===== config.mk =====
export PLATFORM = asap7
export DESIGN_NAME = keypad_scanner
export DESIGN_NICKNAME = d
export VERILOG_FILES = /design/src/rtl/keypad_scanner.sv
export SDC_FILE = /design/constraint.sdc
export NUM_CORES = 1
export LEC_CHECK = 0
export BUFFER_PORTS_ARGS = -buffer_cell BUFx2_ASAP7_75t_R
export CAP_MARGIN = 40
export CORE_MARGIN = 1.2
export CORE_UTILIZATION = 50
export CORNER = TC
export CTS_BUF_LIST = BUFx4_ASAP7_75t_R
export DETAILED_ROUTE_END_ITERATION = 16
export PLACE_DENSITY = 0.71
export SLEW_MARGIN = 20
export SYNTH_ARGS = -nofsm -noshare
export SYNTH_HDL_FRONTEND = slang
export SYNTH_SLANG_ARGS = --single-unit

===== constraint.sdc =====
# times in ps, capacitances in fF
create_clock -name clk -period 310 [get_ports clk]
set_clock_uncertainty 10 [all_clocks]
set_input_delay 77.5 -clock clk [delete_from_list [all_inputs] [get_ports clk]]
set_output_delay 77.5 -clock clk [all_outputs]
set_load 2 [all_outputs]

===== src/rtl/keypad_scanner.sv =====
// 4x4 matrix keypad scanner: one-cold row drive, 2-flop column sync, press/release debounce.
// Define KEYPAD_REPEAT_EN to add auto-repeat strobes while a key stays held.
module keypad_scanner #(
  parameter int SCAN_DIV     = 5000,
  parameter int DEBOUNCE_CNT = 100000,
  parameter int REPEAT_DELAY = 50000000,
  parameter int REPEAT_RATE  = 10000000
) (
  input  logic       clk,
  input  logic       reset,
  input  logic [3:0] col_in,
  output logic [3:0] row_out,
  output logic [3:0] key_code,
  output logic       key_valid,
  output logic       key_held
);

  typedef enum logic [1:0] {SCAN, DEB_PRESS, HELD, DEB_REL} state_t;

  localparam int MAX_AB = (SCAN_DIV > DEBOUNCE_CNT) ? SCAN_DIV : DEBOUNCE_CNT;
  localparam int MAX_CD = (REPEAT_DELAY > REPEAT_RATE) ? REPEAT_DELAY : REPEAT_RATE;
  localparam int MAXP   = (MAX_AB > MAX_CD) ? MAX_AB : MAX_CD;
  localparam int W      = $clog2(MAXP);

  localparam logic [W-1:0] DWELL_LAST = W'(SCAN_DIV - 1);
  localparam logic [W-1:0] DEB_LAST   = W'(DEBOUNCE_CNT - 1);

  state_t       state, state_next;
  logic [3:0]   sync1, col_s;
  logic [3:0]   pat, pat_next, row_next, code_next;
  logic [W-1:0] dwell, dwell_next, cnt, cnt_next;
  logic         valid_next, held_next;

`ifdef KEYPAD_REPEAT_EN
  localparam logic [W-1:0] REP_FIRST_LAST = W'(REPEAT_DELAY - 1);
  localparam logic [W-1:0] REP_RATE_LAST  = W'(REPEAT_RATE - 1);
  logic [W-1:0] rep, rep_next;
  logic         rep_on, rep_on_next, rep_first, rep_first_next;
`endif

  function automatic logic [1:0] low_col(input logic [3:0] c);
    if (!c[0])      return 2'd0;
    else if (!c[1]) return 2'd1;
    else if (!c[2]) return 2'd2;
    else            return 2'd3;
  endfunction

  function automatic logic [1:0] row_index(input logic [3:0] r);
    if (!r[0])      return 2'd0;
    else if (!r[1]) return 2'd1;
    else if (!r[2]) return 2'd2;
    else            return 2'd3;
  endfunction

  always_ff @(posedge clk) begin
    if (reset) begin
      sync1     <= '1;
      col_s     <= '1;
      state     <= SCAN;
      row_out   <= 4'b1110;
      dwell     <= '0;
      cnt       <= '0;
      pat       <= '1;
      key_code  <= '0;
      key_valid <= 1'b0;
      key_held  <= 1'b0;
`ifdef KEYPAD_REPEAT_EN
      rep       <= '0;
      rep_on    <= 1'b0;
      rep_first <= 1'b0;
`endif
    end else begin
      sync1     <= col_in;
      col_s     <= sync1;
      state     <= state_next;
      row_out   <= row_next;
      dwell     <= dwell_next;
      cnt       <= cnt_next;
      pat       <= pat_next;
      key_code  <= code_next;
      key_valid <= valid_next;
      key_held  <= held_next;
`ifdef KEYPAD_REPEAT_EN
      rep       <= rep_next;
      rep_on    <= rep_on_next;
      rep_first <= rep_first_next;
`endif
    end
  end

  always_comb begin
    state_next = state;
    row_next   = row_out;
    dwell_next = dwell;
    cnt_next   = cnt;
    pat_next   = pat;
    code_next  = key_code;
    valid_next = 1'b0;
    held_next  = key_held;
`ifdef KEYPAD_REPEAT_EN
    rep_next       = rep;
    rep_on_next    = rep_on;
    rep_first_next = rep_first;
`endif
    case (state)
      SCAN: begin
        if (dwell == DWELL_LAST) begin
          dwell_next = '0;
          if (col_s != 4'b1111) begin
            pat_next   = col_s;
            cnt_next   = '0;
            state_next = DEB_PRESS;
          end else begin
            row_next = {row_out[2:0], row_out[3]};
          end
        end else begin
          dwell_next = dwell + 1'b1;
        end
      end
      DEB_PRESS: begin
        if (col_s == pat) begin
          if (cnt == DEB_LAST) begin
            code_next  = {row_index(row_out), low_col(pat)};
            valid_next = 1'b1;
            held_next  = 1'b1;
            cnt_next   = '0;
            state_next = HELD;
`ifdef KEYPAD_REPEAT_EN
            rep_next       = '0;
            rep_on_next    = 1'b1;
            rep_first_next = 1'b1;
`endif
          end else begin
            cnt_next = cnt + 1'b1;
          end
        end else begin
          cnt_next   = '0;
          dwell_next = '0;
          row_next   = {row_out[2:0], row_out[3]};
          state_next = SCAN;
        end
      end
      HELD: begin
        if (col_s == 4'b1111) begin
          cnt_next   = '0;
          state_next = DEB_REL;
`ifdef KEYPAD_REPEAT_EN
          rep_next    = '0;
          rep_on_next = 1'b0;
`endif
        end
`ifdef KEYPAD_REPEAT_EN
        // First repeat waits REPEAT_DELAY, later ones REPEAT_RATE; bounce-backs from DEB_REL stay silent.
        else if (rep_on) begin
          if (rep == (rep_first ? REP_FIRST_LAST : REP_RATE_LAST)) begin
            valid_next     = 1'b1;
            rep_next       = '0;
            rep_first_next = 1'b0;
          end else begin
            rep_next = rep + 1'b1;
          end
        end
`endif
      end
      DEB_REL: begin
        if (col_s == 4'b1111) begin
          if (cnt == DEB_LAST) begin
            held_next  = 1'b0;
            cnt_next   = '0;
            dwell_next = '0;
            row_next   = {row_out[2:0], row_out[3]};
            state_next = SCAN;
          end else begin
            cnt_next = cnt + 1'b1;
          end
        end else begin
          cnt_next   = '0;
          state_next = HELD;
        end
      end
      default: state_next = SCAN;
    endcase
  end

endmodule


==> impl_metrics.py, run 1 <==
metrics = {
    "critical_path": {
        "cp_max_fo": 5,
        "arrival_ps": 380,
        "end_kind": "register",
        "cp-start-kind": "register",
        "cp.required_ps": 353,
        "worstSetupPathType": "reg2reg",
    },
    "global_routing": {
        "grt_pass1_vias": 4117,
        "track_usage_pct": 8.38,
        "grt_pass1_wl_mm": 1.85,
        "grt_max_degree": 21,
        "grt_overflow_total": 0,
    },
    "sta": {
        "maxSlewViolCount": 0,
        "post-route-min-period_ps": 337,
        "setup_viol_count_final": 44,
        "hold_slack_ps": 21.5,
        "setup_tns_ps": -548,
        "period_share_pct": 109,
        "layout_setup_ws_ps": -27.2,
        "fmax_mhz": 2970,
        "relSlewSlack_pct": 82.7,
        "hold_violations": 0,
        "rsz0062_at_grt": "yes",
        "worst_pin_slew_ps": 55.4,
    },
    "routing": {
        "drc_errors": 0,
        "drt_iter0_drc": 61,
        "vias": 4562,
        "dr.pass1.iters": 4,
        "ant_nets": 0,
        "m4_wirelength_um": 84,
        "via_per_inst": 7.17,
        "drt_wl_total_mm": 1.21,
        "wl_m3_um": 644,
        "wl_m2_um": 451,
        "wl_per_cell_um": 1.91,
    },
    "clock_tree": {
        "clockRootBuffer": "BUFx4",
        "numCtsBuffers": 9,
        "ctsHoldBuffers": 0,
        "cts_tree": "done",
        "path_clk_slew_ps": 27,
        "clock_sinks": 76,
        "insertion_delay_ps": 65,
        "htreeDepth": 3,
        "cts.path.max_buffers": 2,
    },
    "pwr": {
        "p_leak_nw": 88.8,
        "power_density_nw_per_um2": 6610,
        "ir_drop_uv": 4460,
    },
    "logic_synthesis": {
        "yosysWarnings": 1,
        "yosysSeqAreaShare_pct": 39.6,
        "synthesis.nets": 425,
        "syn_inst": 419,
        "synth-main-ff-cell": "DFFHQNx1",
        "async_flop_share_pct": 0,
        "syn_area_per_cell_sq_um": 0.134,
        "synth-seq-cells": 76,
        "ys_types": 31,
        "synth.cell_area_sq_um": 56.0,
    },
    "floorplan": {
        "die_w_um": 13.0,
        "core_area_sq_um": 108,
        "initial_core_util_pct": 51.8,
        "die_y_um": 13.0,
        "rows": 38,
        "ios": 16,
        "dieArea_sq_um": 168,
    },
    "placed_design": {
        "post-place-ws_ps": -36.5,
        "gp_congestion": 0.555,
        "dpl.hpwl_um": 752,
        "io_buffers": 15,
    },
    "finish": {
        "final_util_pct": 68.7,
        "area_growth_pct": 32.5,
        "seq_area_sq_um": 22.2,
        "final_common_cell": "BUFx3",
        "fillCellCount": 492,
        "nNetsFinal": 561,
        "layout_common_cells": "BUFx3, DFFHQNx1, OAI21x1",
        "drive_gt1_share_pct": 49.3,
        "n_antenna_cell": 0,
        "multi_input_area_sq_um": 32.9,
    },
    "run": {
        "drv_cap": 0,
    },
    "worst_hold_path": {
        "worst_hold_path_type": "in2reg",
    },
    "outcome": {
        "status": "complete, but fails checks",
        "failed_checks": "negative setup slack",
    },
}
cell usage after synthesis, types with 3 or more instances:
cell type,number,share of area [%]
AND2x4,3,0.78
OA211x2,31,6.5
OR2x2,24,3.8
NAND2x1,19,3.0
DFFHQNx1,76,40
OA21x2,9,1.6
AND2x2,13,2.0
BUFx2,17,2.2
AND3x1,19,3.0
AND4x1,12,2.2
AND5x1,8,1.7
XOR2x2,12,3.4
BUFx3,4,0.63
INVx1,30,2.3
NOR2x1,16,2.5
OAI21x1,36,7.5
OR5x1,8,1.7
OR3x1,26,4.1
OR4x1,22,4.0
AOI21x1,9,1.9
AO21x1,15,2.3
registers in the layout, summed over array words and instances, names as in the netlist:
signal     cells
cnt           26
col_s          4
dwell         26
key_code       4
key_held       1
key_valid      1
pat            4
row_out        4
state          2
sync1          4
per-layer routing:
layer	track usage, %	vias up	share of wire, %
M4	1.41	29	6.9
M7	0	-	0
M5	2.99	0	2.6
M3	17.4	233	53
M1	-	1791	-
M6	0	0	0
M2	18.9	2509	37
critical path, stage by stage (launching register included):
cell,delay [ps]
DFFHQNx1,62
BUFx3,25
OR4x1,37
OR4x1,50
BUFx3,30
BUFx6f,20
OR5x1,49
OAI21x1,14
OA211x2,27
cell families after synthesis:
logic type / share of synthesized area (%)
xor gates and xnor gates: 4.04
and+or+nand+nor: 30.1
DFF: 39.6
buffers and inverters: 5.18
AOI/OAI and AO/OA: 21.1
report_power, final:
| group | switching [mW] | internal (mW) |
|---|---|---|
| Combinational | 0.0106 | 0.00971 |
| Clock | 0.115 | 0.0638 |
| Sequential | 0.00130 | 0.290 |
| Total | 0.127 | 0.363 |
what timing repair did:
action                                  4_1_cts  5_1_grt
endpoints found under the setup margin       54       58
setup buffers                                10       14
cloned                                        7        6
pin swaps                                    35       39
resized for setup                            14       32
area by class of cell:
cell class              instances  share of cell area (%)
clock inverters                 7                    1.10
well taps                      76                    2.99
repair buffers                141                    18.7
multi-input cells             297                    44.3
flip-flops and latches         76                    29.9
inverters                      30                    1.79
clock buffers                   9                    1.24
worst paths after layout:
| check | from | end | slack [ps] | depth (start not counted) |
|---|---|---|---|---|
| worst min register to register | sync1[1]$_SDFF_PP1_ | col_s[1]$_SDFF_PP1_ | 33 | 1 |
| worst min-delay path | col_in[3] | sync1[3]$_SDFF_PP1_ | 22 | 2 |
| worst max-delay path | cnt[9]$_SDFFE_PP0P_ | cnt[20]$_SDFFE_PP0P_ | -27 | 8 |
| worst max register to register | cnt[9]$_SDFFE_PP0P_ | cnt[20]$_SDFFE_PP0P_ | -27 | 8 |
per-stage QoR:
stage	power, mW	instances	instance area (sq um)
2_1_floorplan	0.317	419	56.5
3_5_place_dp	0.321	583	66.5
3_3_place_gp	0.320	583	66.5
4_1_cts	0.490	616	71.0
6_report	0.490	636	74.2
5_1_grt	0.501	636	74.2
(Power assumes the default switching activity.)
==> run 2: changes to the inputs <==
HOLD_SLACK_MARGIN = 5.0   (was not set)
SETUP_SLACK_MARGIN = 40.0   (was not set)
==> run 2 against run 1 <==
Effect of this change: the run still ends with negative setup slack unresolved; worst setup slack better by 12 ps; die area stayed put; utilization is 0.39 points higher; largest power group unchanged; via count is 0.48% lower; design area is 0.57% higher; critical path depth is 1 higher; clock power is 4% lower.
==> impl_metrics.py, run 2 (same netlist as run 1, synthesis figures left out) <==
metrics = {
    "outcome": {
        "status": "complete, but fails checks",
        "failed_checks": "negative setup slack",
    },
    "clock_tree": {
        "path_clk_slew_ps": 23,
        "clock_sinks": 76,
        "clockRootBuffer": "BUFx4",
        "cts.path.max_buffers": 2,
        "cts_tree": "done",
        "htreeDepth": 3,
        "insertion_delay_ps": 65,
        "numCtsBuffers": 9,
        "ctsHoldBuffers": 0,
    },
    "critical_path": {
        "cp-start-kind": "register",
        "cp_max_fo": 11,
        "end_kind": "register",
        "arrival_ps": 374,
        "cp.required_ps": 359,
        "r2r_cells": 9,
        "reg2reg_slack_ps": -15,
        "worstSetupPathType": "reg2reg",
    },
    "global_routing": {
        "grt_pass1_wl_mm": 1.97,
        "grt_max_degree": 16,
        "track_usage_pct": 9.03,
        "grt_pass1_vias": 4260,
        "grt_overflow_total": 0,
    },
    "routing": {
        "via_per_inst": 7.10,
        "ant_nets": 0,
        "drt_iter0_drc": 122,
        "drc_errors": 0,
        "wl_per_cell_um": 1.91,
        "dr.pass1.iters": 4,
        "vias": 4540,
        "drt_wl_total_mm": 1.22,
    },
    "finish": {
        "area_growth_pct": 33.3,
        "final_common_cell": "BUFx3",
        "drive_gt1_share_pct": 50.3,
        "final_util_pct": 69.0,
        "reg_top3": "cnt: 26 flops, dwell: 26 flops",
        "fillCellCount": 531,
        "n_antenna_cell": 0,
        "layout_common_cells": "BUFx3, DFFHQNx1, OAI21x1",
        "nNetsFinal": 564,
    },
    "sta": {
        "post-route-min-period_ps": 325,
        "rsz0062_at_grt": "yes",
        "fmax_mhz": 3080,
        "period_share_pct": 105,
        "hold_violations": 0,
        "worst_pin_slew_ps": 56.9,
        "layout_setup_ws_ps": -14.9,
        "setup_viol_count_final": 48,
        "setup_tns_ps": -434,
        "relSlewSlack_pct": 82.2,
        "maxSlewViolCount": 0,
    },
    "pwr": {
        "p_leak_nw": 90.4,
        "finalPower_mw": 0.483,
        "ir_drop_uv": 4920,
        "power_density_nw_per_um2": 6480,
    },
    "placed_design": {
        "dpl.hpwl_um": 772,
        "gp_congestion": 0.559,
        "io_buffers": 15,
        "post-place-ws_ps": -38.3,
    },
    "floorplan": {
        "initial_core_util_pct": 51.8,
        "dieArea_sq_um": 168,
        "die_w_um": 13.0,
        "core_area_sq_um": 108,
        "rows": 38,
        "die_y_um": 13.0,
        "ios": 16,
    },
    "worst_hold_path": {
        "worst_hold_path_type": "in2reg",
        "hold_depth": 2,
    },
    "run": {
        "drv_cap": 0,
    },
}
==> run 2: final cells by class <==
cell class / instances / area (sq um) / area share (%)
Clock buffer: 11 / 1.12 / 1.51
Multi-Input combinational cell: 296 / 33.1 / 44.4
Tap cell: 76 / 2.22 / 2.97
Timing Repair Buffer: 145 / 14.3 / 19.2
Inverter: 30 / 1.33 / 1.78
Sequential cell: 76 / 22.2 / 29.7
Clock inverter: 5 / 0.350 / 0.469
==> run 2: critical path: stages, from the launching register on <==
cell      delay, ps
DFFHQNx1         63
OR4x1            51
BUFx3            26
AND2x4           19
AND5x2           29
NOR2x2           20
BUFx6f           26
BUFx12f          22
OAI21x1          10
OA211x2          39
==> run 2: worst paths after layout <==
check | startpoint | end
worst min-delay path | col_in[2] | sync1[2]$_SDFF_PP1_
worst max-delay path | col_s[1]$_SDFF_PP1_ | cnt[6]$_SDFFE_PP0P_
worst min register to register | sync1[1]$_SDFF_PP1_ | col_s[1]$_SDFF_PP1_
worst max register to register | col_s[1]$_SDFF_PP1_ | cnt[6]$_SDFFE_PP0P_
==> run 2: per-stage QoR <==
stage / area, sq um / instances / hold slack (ps)
floorplan: 57.0 / 419 / 35.7
global placement: 67.0 / 584 / 37.2
detailed placement: 67.0 / 584 / 37.4
CTS: 73.5 / 628 / 21.5
global route: 74.6 / 639 / 19.0
finish: 74.6 / 639 / 24.2
==> run 2: routing by layer <==
layer / up-vias / wire length, um / track usage [%]
M1: 1796 / - / -
M6: 0 / 0 / 0
M5: 0 / 13 / 1.69
M7: - / 0 / 0
M3: 237 / 603 / 18.1
M4: 18 / 119 / 2.96
M2: 2489 / 481 / 21.2
==> run 2: where the power goes <==
part / switching [mW] / leakage, nW / internal (mW)
sequential: 0.00136 / 16.6 / 0.290
combinational: 0.0110 / 72.1 / 0.00969
clock: 0.102 / 1.67 / 0.0692
==> run 2: what timing repair did <==
| action | 4_1_cts | 5_1_grt |
|---|---|---|
| pin swaps | 51 | 51 |
| setup buffers | 19 | 10 |
| cloned | 9 | 1 |
| endpoints found under the hold margin | 0 | 0 |
| setup endpoints to repair | 67 | 70 |
| gates resized for setup | 39 | 5 |
==> run 3: changes to the inputs <==
RECOVER_POWER = 25   (was not set)
==> run 3 against run 2 <==
Effect of this change: the run still ends with negative setup slack unresolved; clock-buffer cell count is the same; via count grew 0.29%; clock power about the same; sequential share of layout area is essentially flat; critical endpoint is now cnt[20]$_SDFFE_PP0P_.
==> impl_metrics.py, run 3 (same netlist as run 1, synthesis figures left out) <==
metrics = {
    "outcome": {
        "status": "complete, but fails checks",
        "failed_checks": "negative setup slack",
    },
    "finish": {
        "drive_gt1_share_pct": 50.3,
        "multi_input_area_sq_um": 33.1,
        "fillCellCount": 532,
        "layout_common_cells": "BUFx3, DFFHQNx1, OAI21x1",
        "n_antenna_cell": 0,
        "area_growth_pct": 33.2,
        "final_area_sq_um": 74.6,
        "reg_top3": "cnt: 26 flops, dwell: 26 flops",
        "final_common_cell": "BUFx3",
        "nNetsFinal": 564,
        "seq_area_sq_um": 22.2,
        "stdcell_count": 639,
    },
    "clock_tree": {
        "insertion_delay_ps": 65,
        "cts_tree": "done",
        "path_clk_slew_ps": 23,
        "cts.path.max_buffers": 2,
        "numCtsBuffers": 9,
        "ctsHoldBuffers": 0,
        "clockRootBuffer": "BUFx4",
        "htreeDepth": 3,
        "clock_sinks": 76,
    },
    "sta": {
        "worst_pin_slew_ps": 68.6,
        "hold_violations": 0,
        "fmax_mhz": 3080,
        "period_share_pct": 105,
        "setup_tns_ps": -415,
        "rsz0062_at_grt": "yes",
        "setup_viol_count_final": 49,
        "relSlewSlack_pct": 78.6,
        "layout_setup_ws_ps": -14.7,
        "maxSlewViolCount": 0,
        "post-route-min-period_ps": 325,
    },
    "run": {
        "drv_cap": 0,
    },
    "floorplan": {
        "rows": 38,
        "die_y_um": 13.0,
        "ios": 16,
        "initial_core_util_pct": 51.8,
        "core_area_sq_um": 108,
        "dieArea_sq_um": 168,
        "die_w_um": 13.0,
    },
    "critical_path": {
        "arrival_ps": 367,
        "cpMostUsedCell": "AND5x2",
        "cp_top_family": "simple AND/OR/NAND/NOR gates",
        "worstSetupPathType": "reg2reg",
        "critPathLaunch": "dwell[5]$_SDFFE_PP0P_",
        "path_cells": "AND2x2 > AND5x2 > AND5x2 > NOR2x2 > BUFx6f > BUFx12f > OAI21x1 > OA211x2",
        "crit_buf_inv": 2,
        "reg2reg_from": "dwell[5]$_SDFFE_PP0P_",
        "cp-start-kind": "register",
        "cp.required_ps": 352,
        "slowest_delay_ps": 67,
        "cp_slowest_cell": "DFFHQNx1",
        "cp_max_fo": 11,
        "end_kind": "register",
    },
    "global_routing": {
        "grt_overflow_total": 0,
        "grt_max_degree": 16,
        "track_usage_pct": 9.03,
        "grt_pass1_vias": 4260,
        "grt_pass1_wl_mm": 1.97,
    },
    "worst_hold_path": {
        "hp-start": "col_in[0]",
        "worst_hold_path_type": "in2reg",
    },
    "pwr": {
        "clock_power_share_pct": 35.4,
        "ir_drop_uv": 4910,
        "combPwrFrac_pct": 4.3,
        "p_leak_nw": 90.3,
        "power_density_nw_per_um2": 6480,
        "swShare_pct": 23.7,
        "p_int_mw": 0.369,
        "power_switching_mw": 0.114,
        "seq_power_share_pct": 60.3,
    },
    "placed_design": {
        "io_buffers": 15,
        "post-place-ws_ps": -38.3,
        "place_area_sq_um": 67.0,
        "post-place-cells": 584,
        "dpl.hpwl_um": 772,
        "gp_congestion": 0.559,
    },
    "routing": {
        "vias": 4553,
        "wl_per_cell_um": 1.89,
        "drc_errors": 0,
        "drt_wl_total_mm": 1.21,
        "via_per_inst": 7.13,
        "drt_iter0_drc": 112,
        "dr.pass1.iters": 4,
        "ant_nets": 0,
    },
}
-- run 3: metal layers --
layer | vias to the layer above | global-route usage [%] | wire, um
M3 | 245 | 18.1 | 596
M1 | 1796 | - | -
M2 | 2488 | 21.2 | 478
M5 | 0 | 1.69 | 14
M7 | - | 0 | 0
M6 | 0 | 0 | 0
M4 | 24 | 2.96 | 119
-- run 3: power groups by stage --
stage	combinational (mW)	clock, mW	sequential [mW]
6_report	0.0206	0.171	0.291
5_1_grt	0.0215	0.182	0.291
4_1_cts	0.0203	0.174	0.291
3_5_place_dp	0.0182	0	0.304
3_3_place_gp	0.0180	0	0.304
2_1_floorplan	0.0129	0	0.304
-- run 3: what timing repair did --
action                     in CTS  in global routing
gates resized for setup        39                  5
gates cloned                    9                  1
pin swaps                      51                 51
setup buffers                  19                 10
setup endpoints to repair      67                 70
-- run 3: final cells by class --
type / count / area share (%)
clock buffers: 11 / 1.51
clock inverters: 5 / 0.469
inverters: 30 / 1.78
multi-input cells: 296 / 44.4
flip-flops and latches: 76 / 29.7
well taps: 76 / 2.97
repair buffers: 145 / 19.2
-- run 3: path summary, 6_finish.rpt --
kind	to	slack, ps	depth (start not counted)
max	cnt[20]$_SDFFE_PP0P_	-15	8
min	sync1[0]$_SDFF_PP1_	24	2
max reg2reg	cnt[20]$_SDFFE_PP0P_	-15	8
min reg2reg	col_s[1]$_SDFF_PP1_	35	1
-- run 3: through the flow --
step | utilization [%] | power, mW | hold slack, ps
after floorplan | - | 0.317 | 35.7
after global placement | 62.0 | 0.322 | 37.2
after detailed placement | 62.0 | 0.322 | 37.4
after CTS | 68.0 | 0.486 | 21.5
after global routing | 69.0 | 0.495 | 19.0
final | 69.0 | 0.483 | 23.9
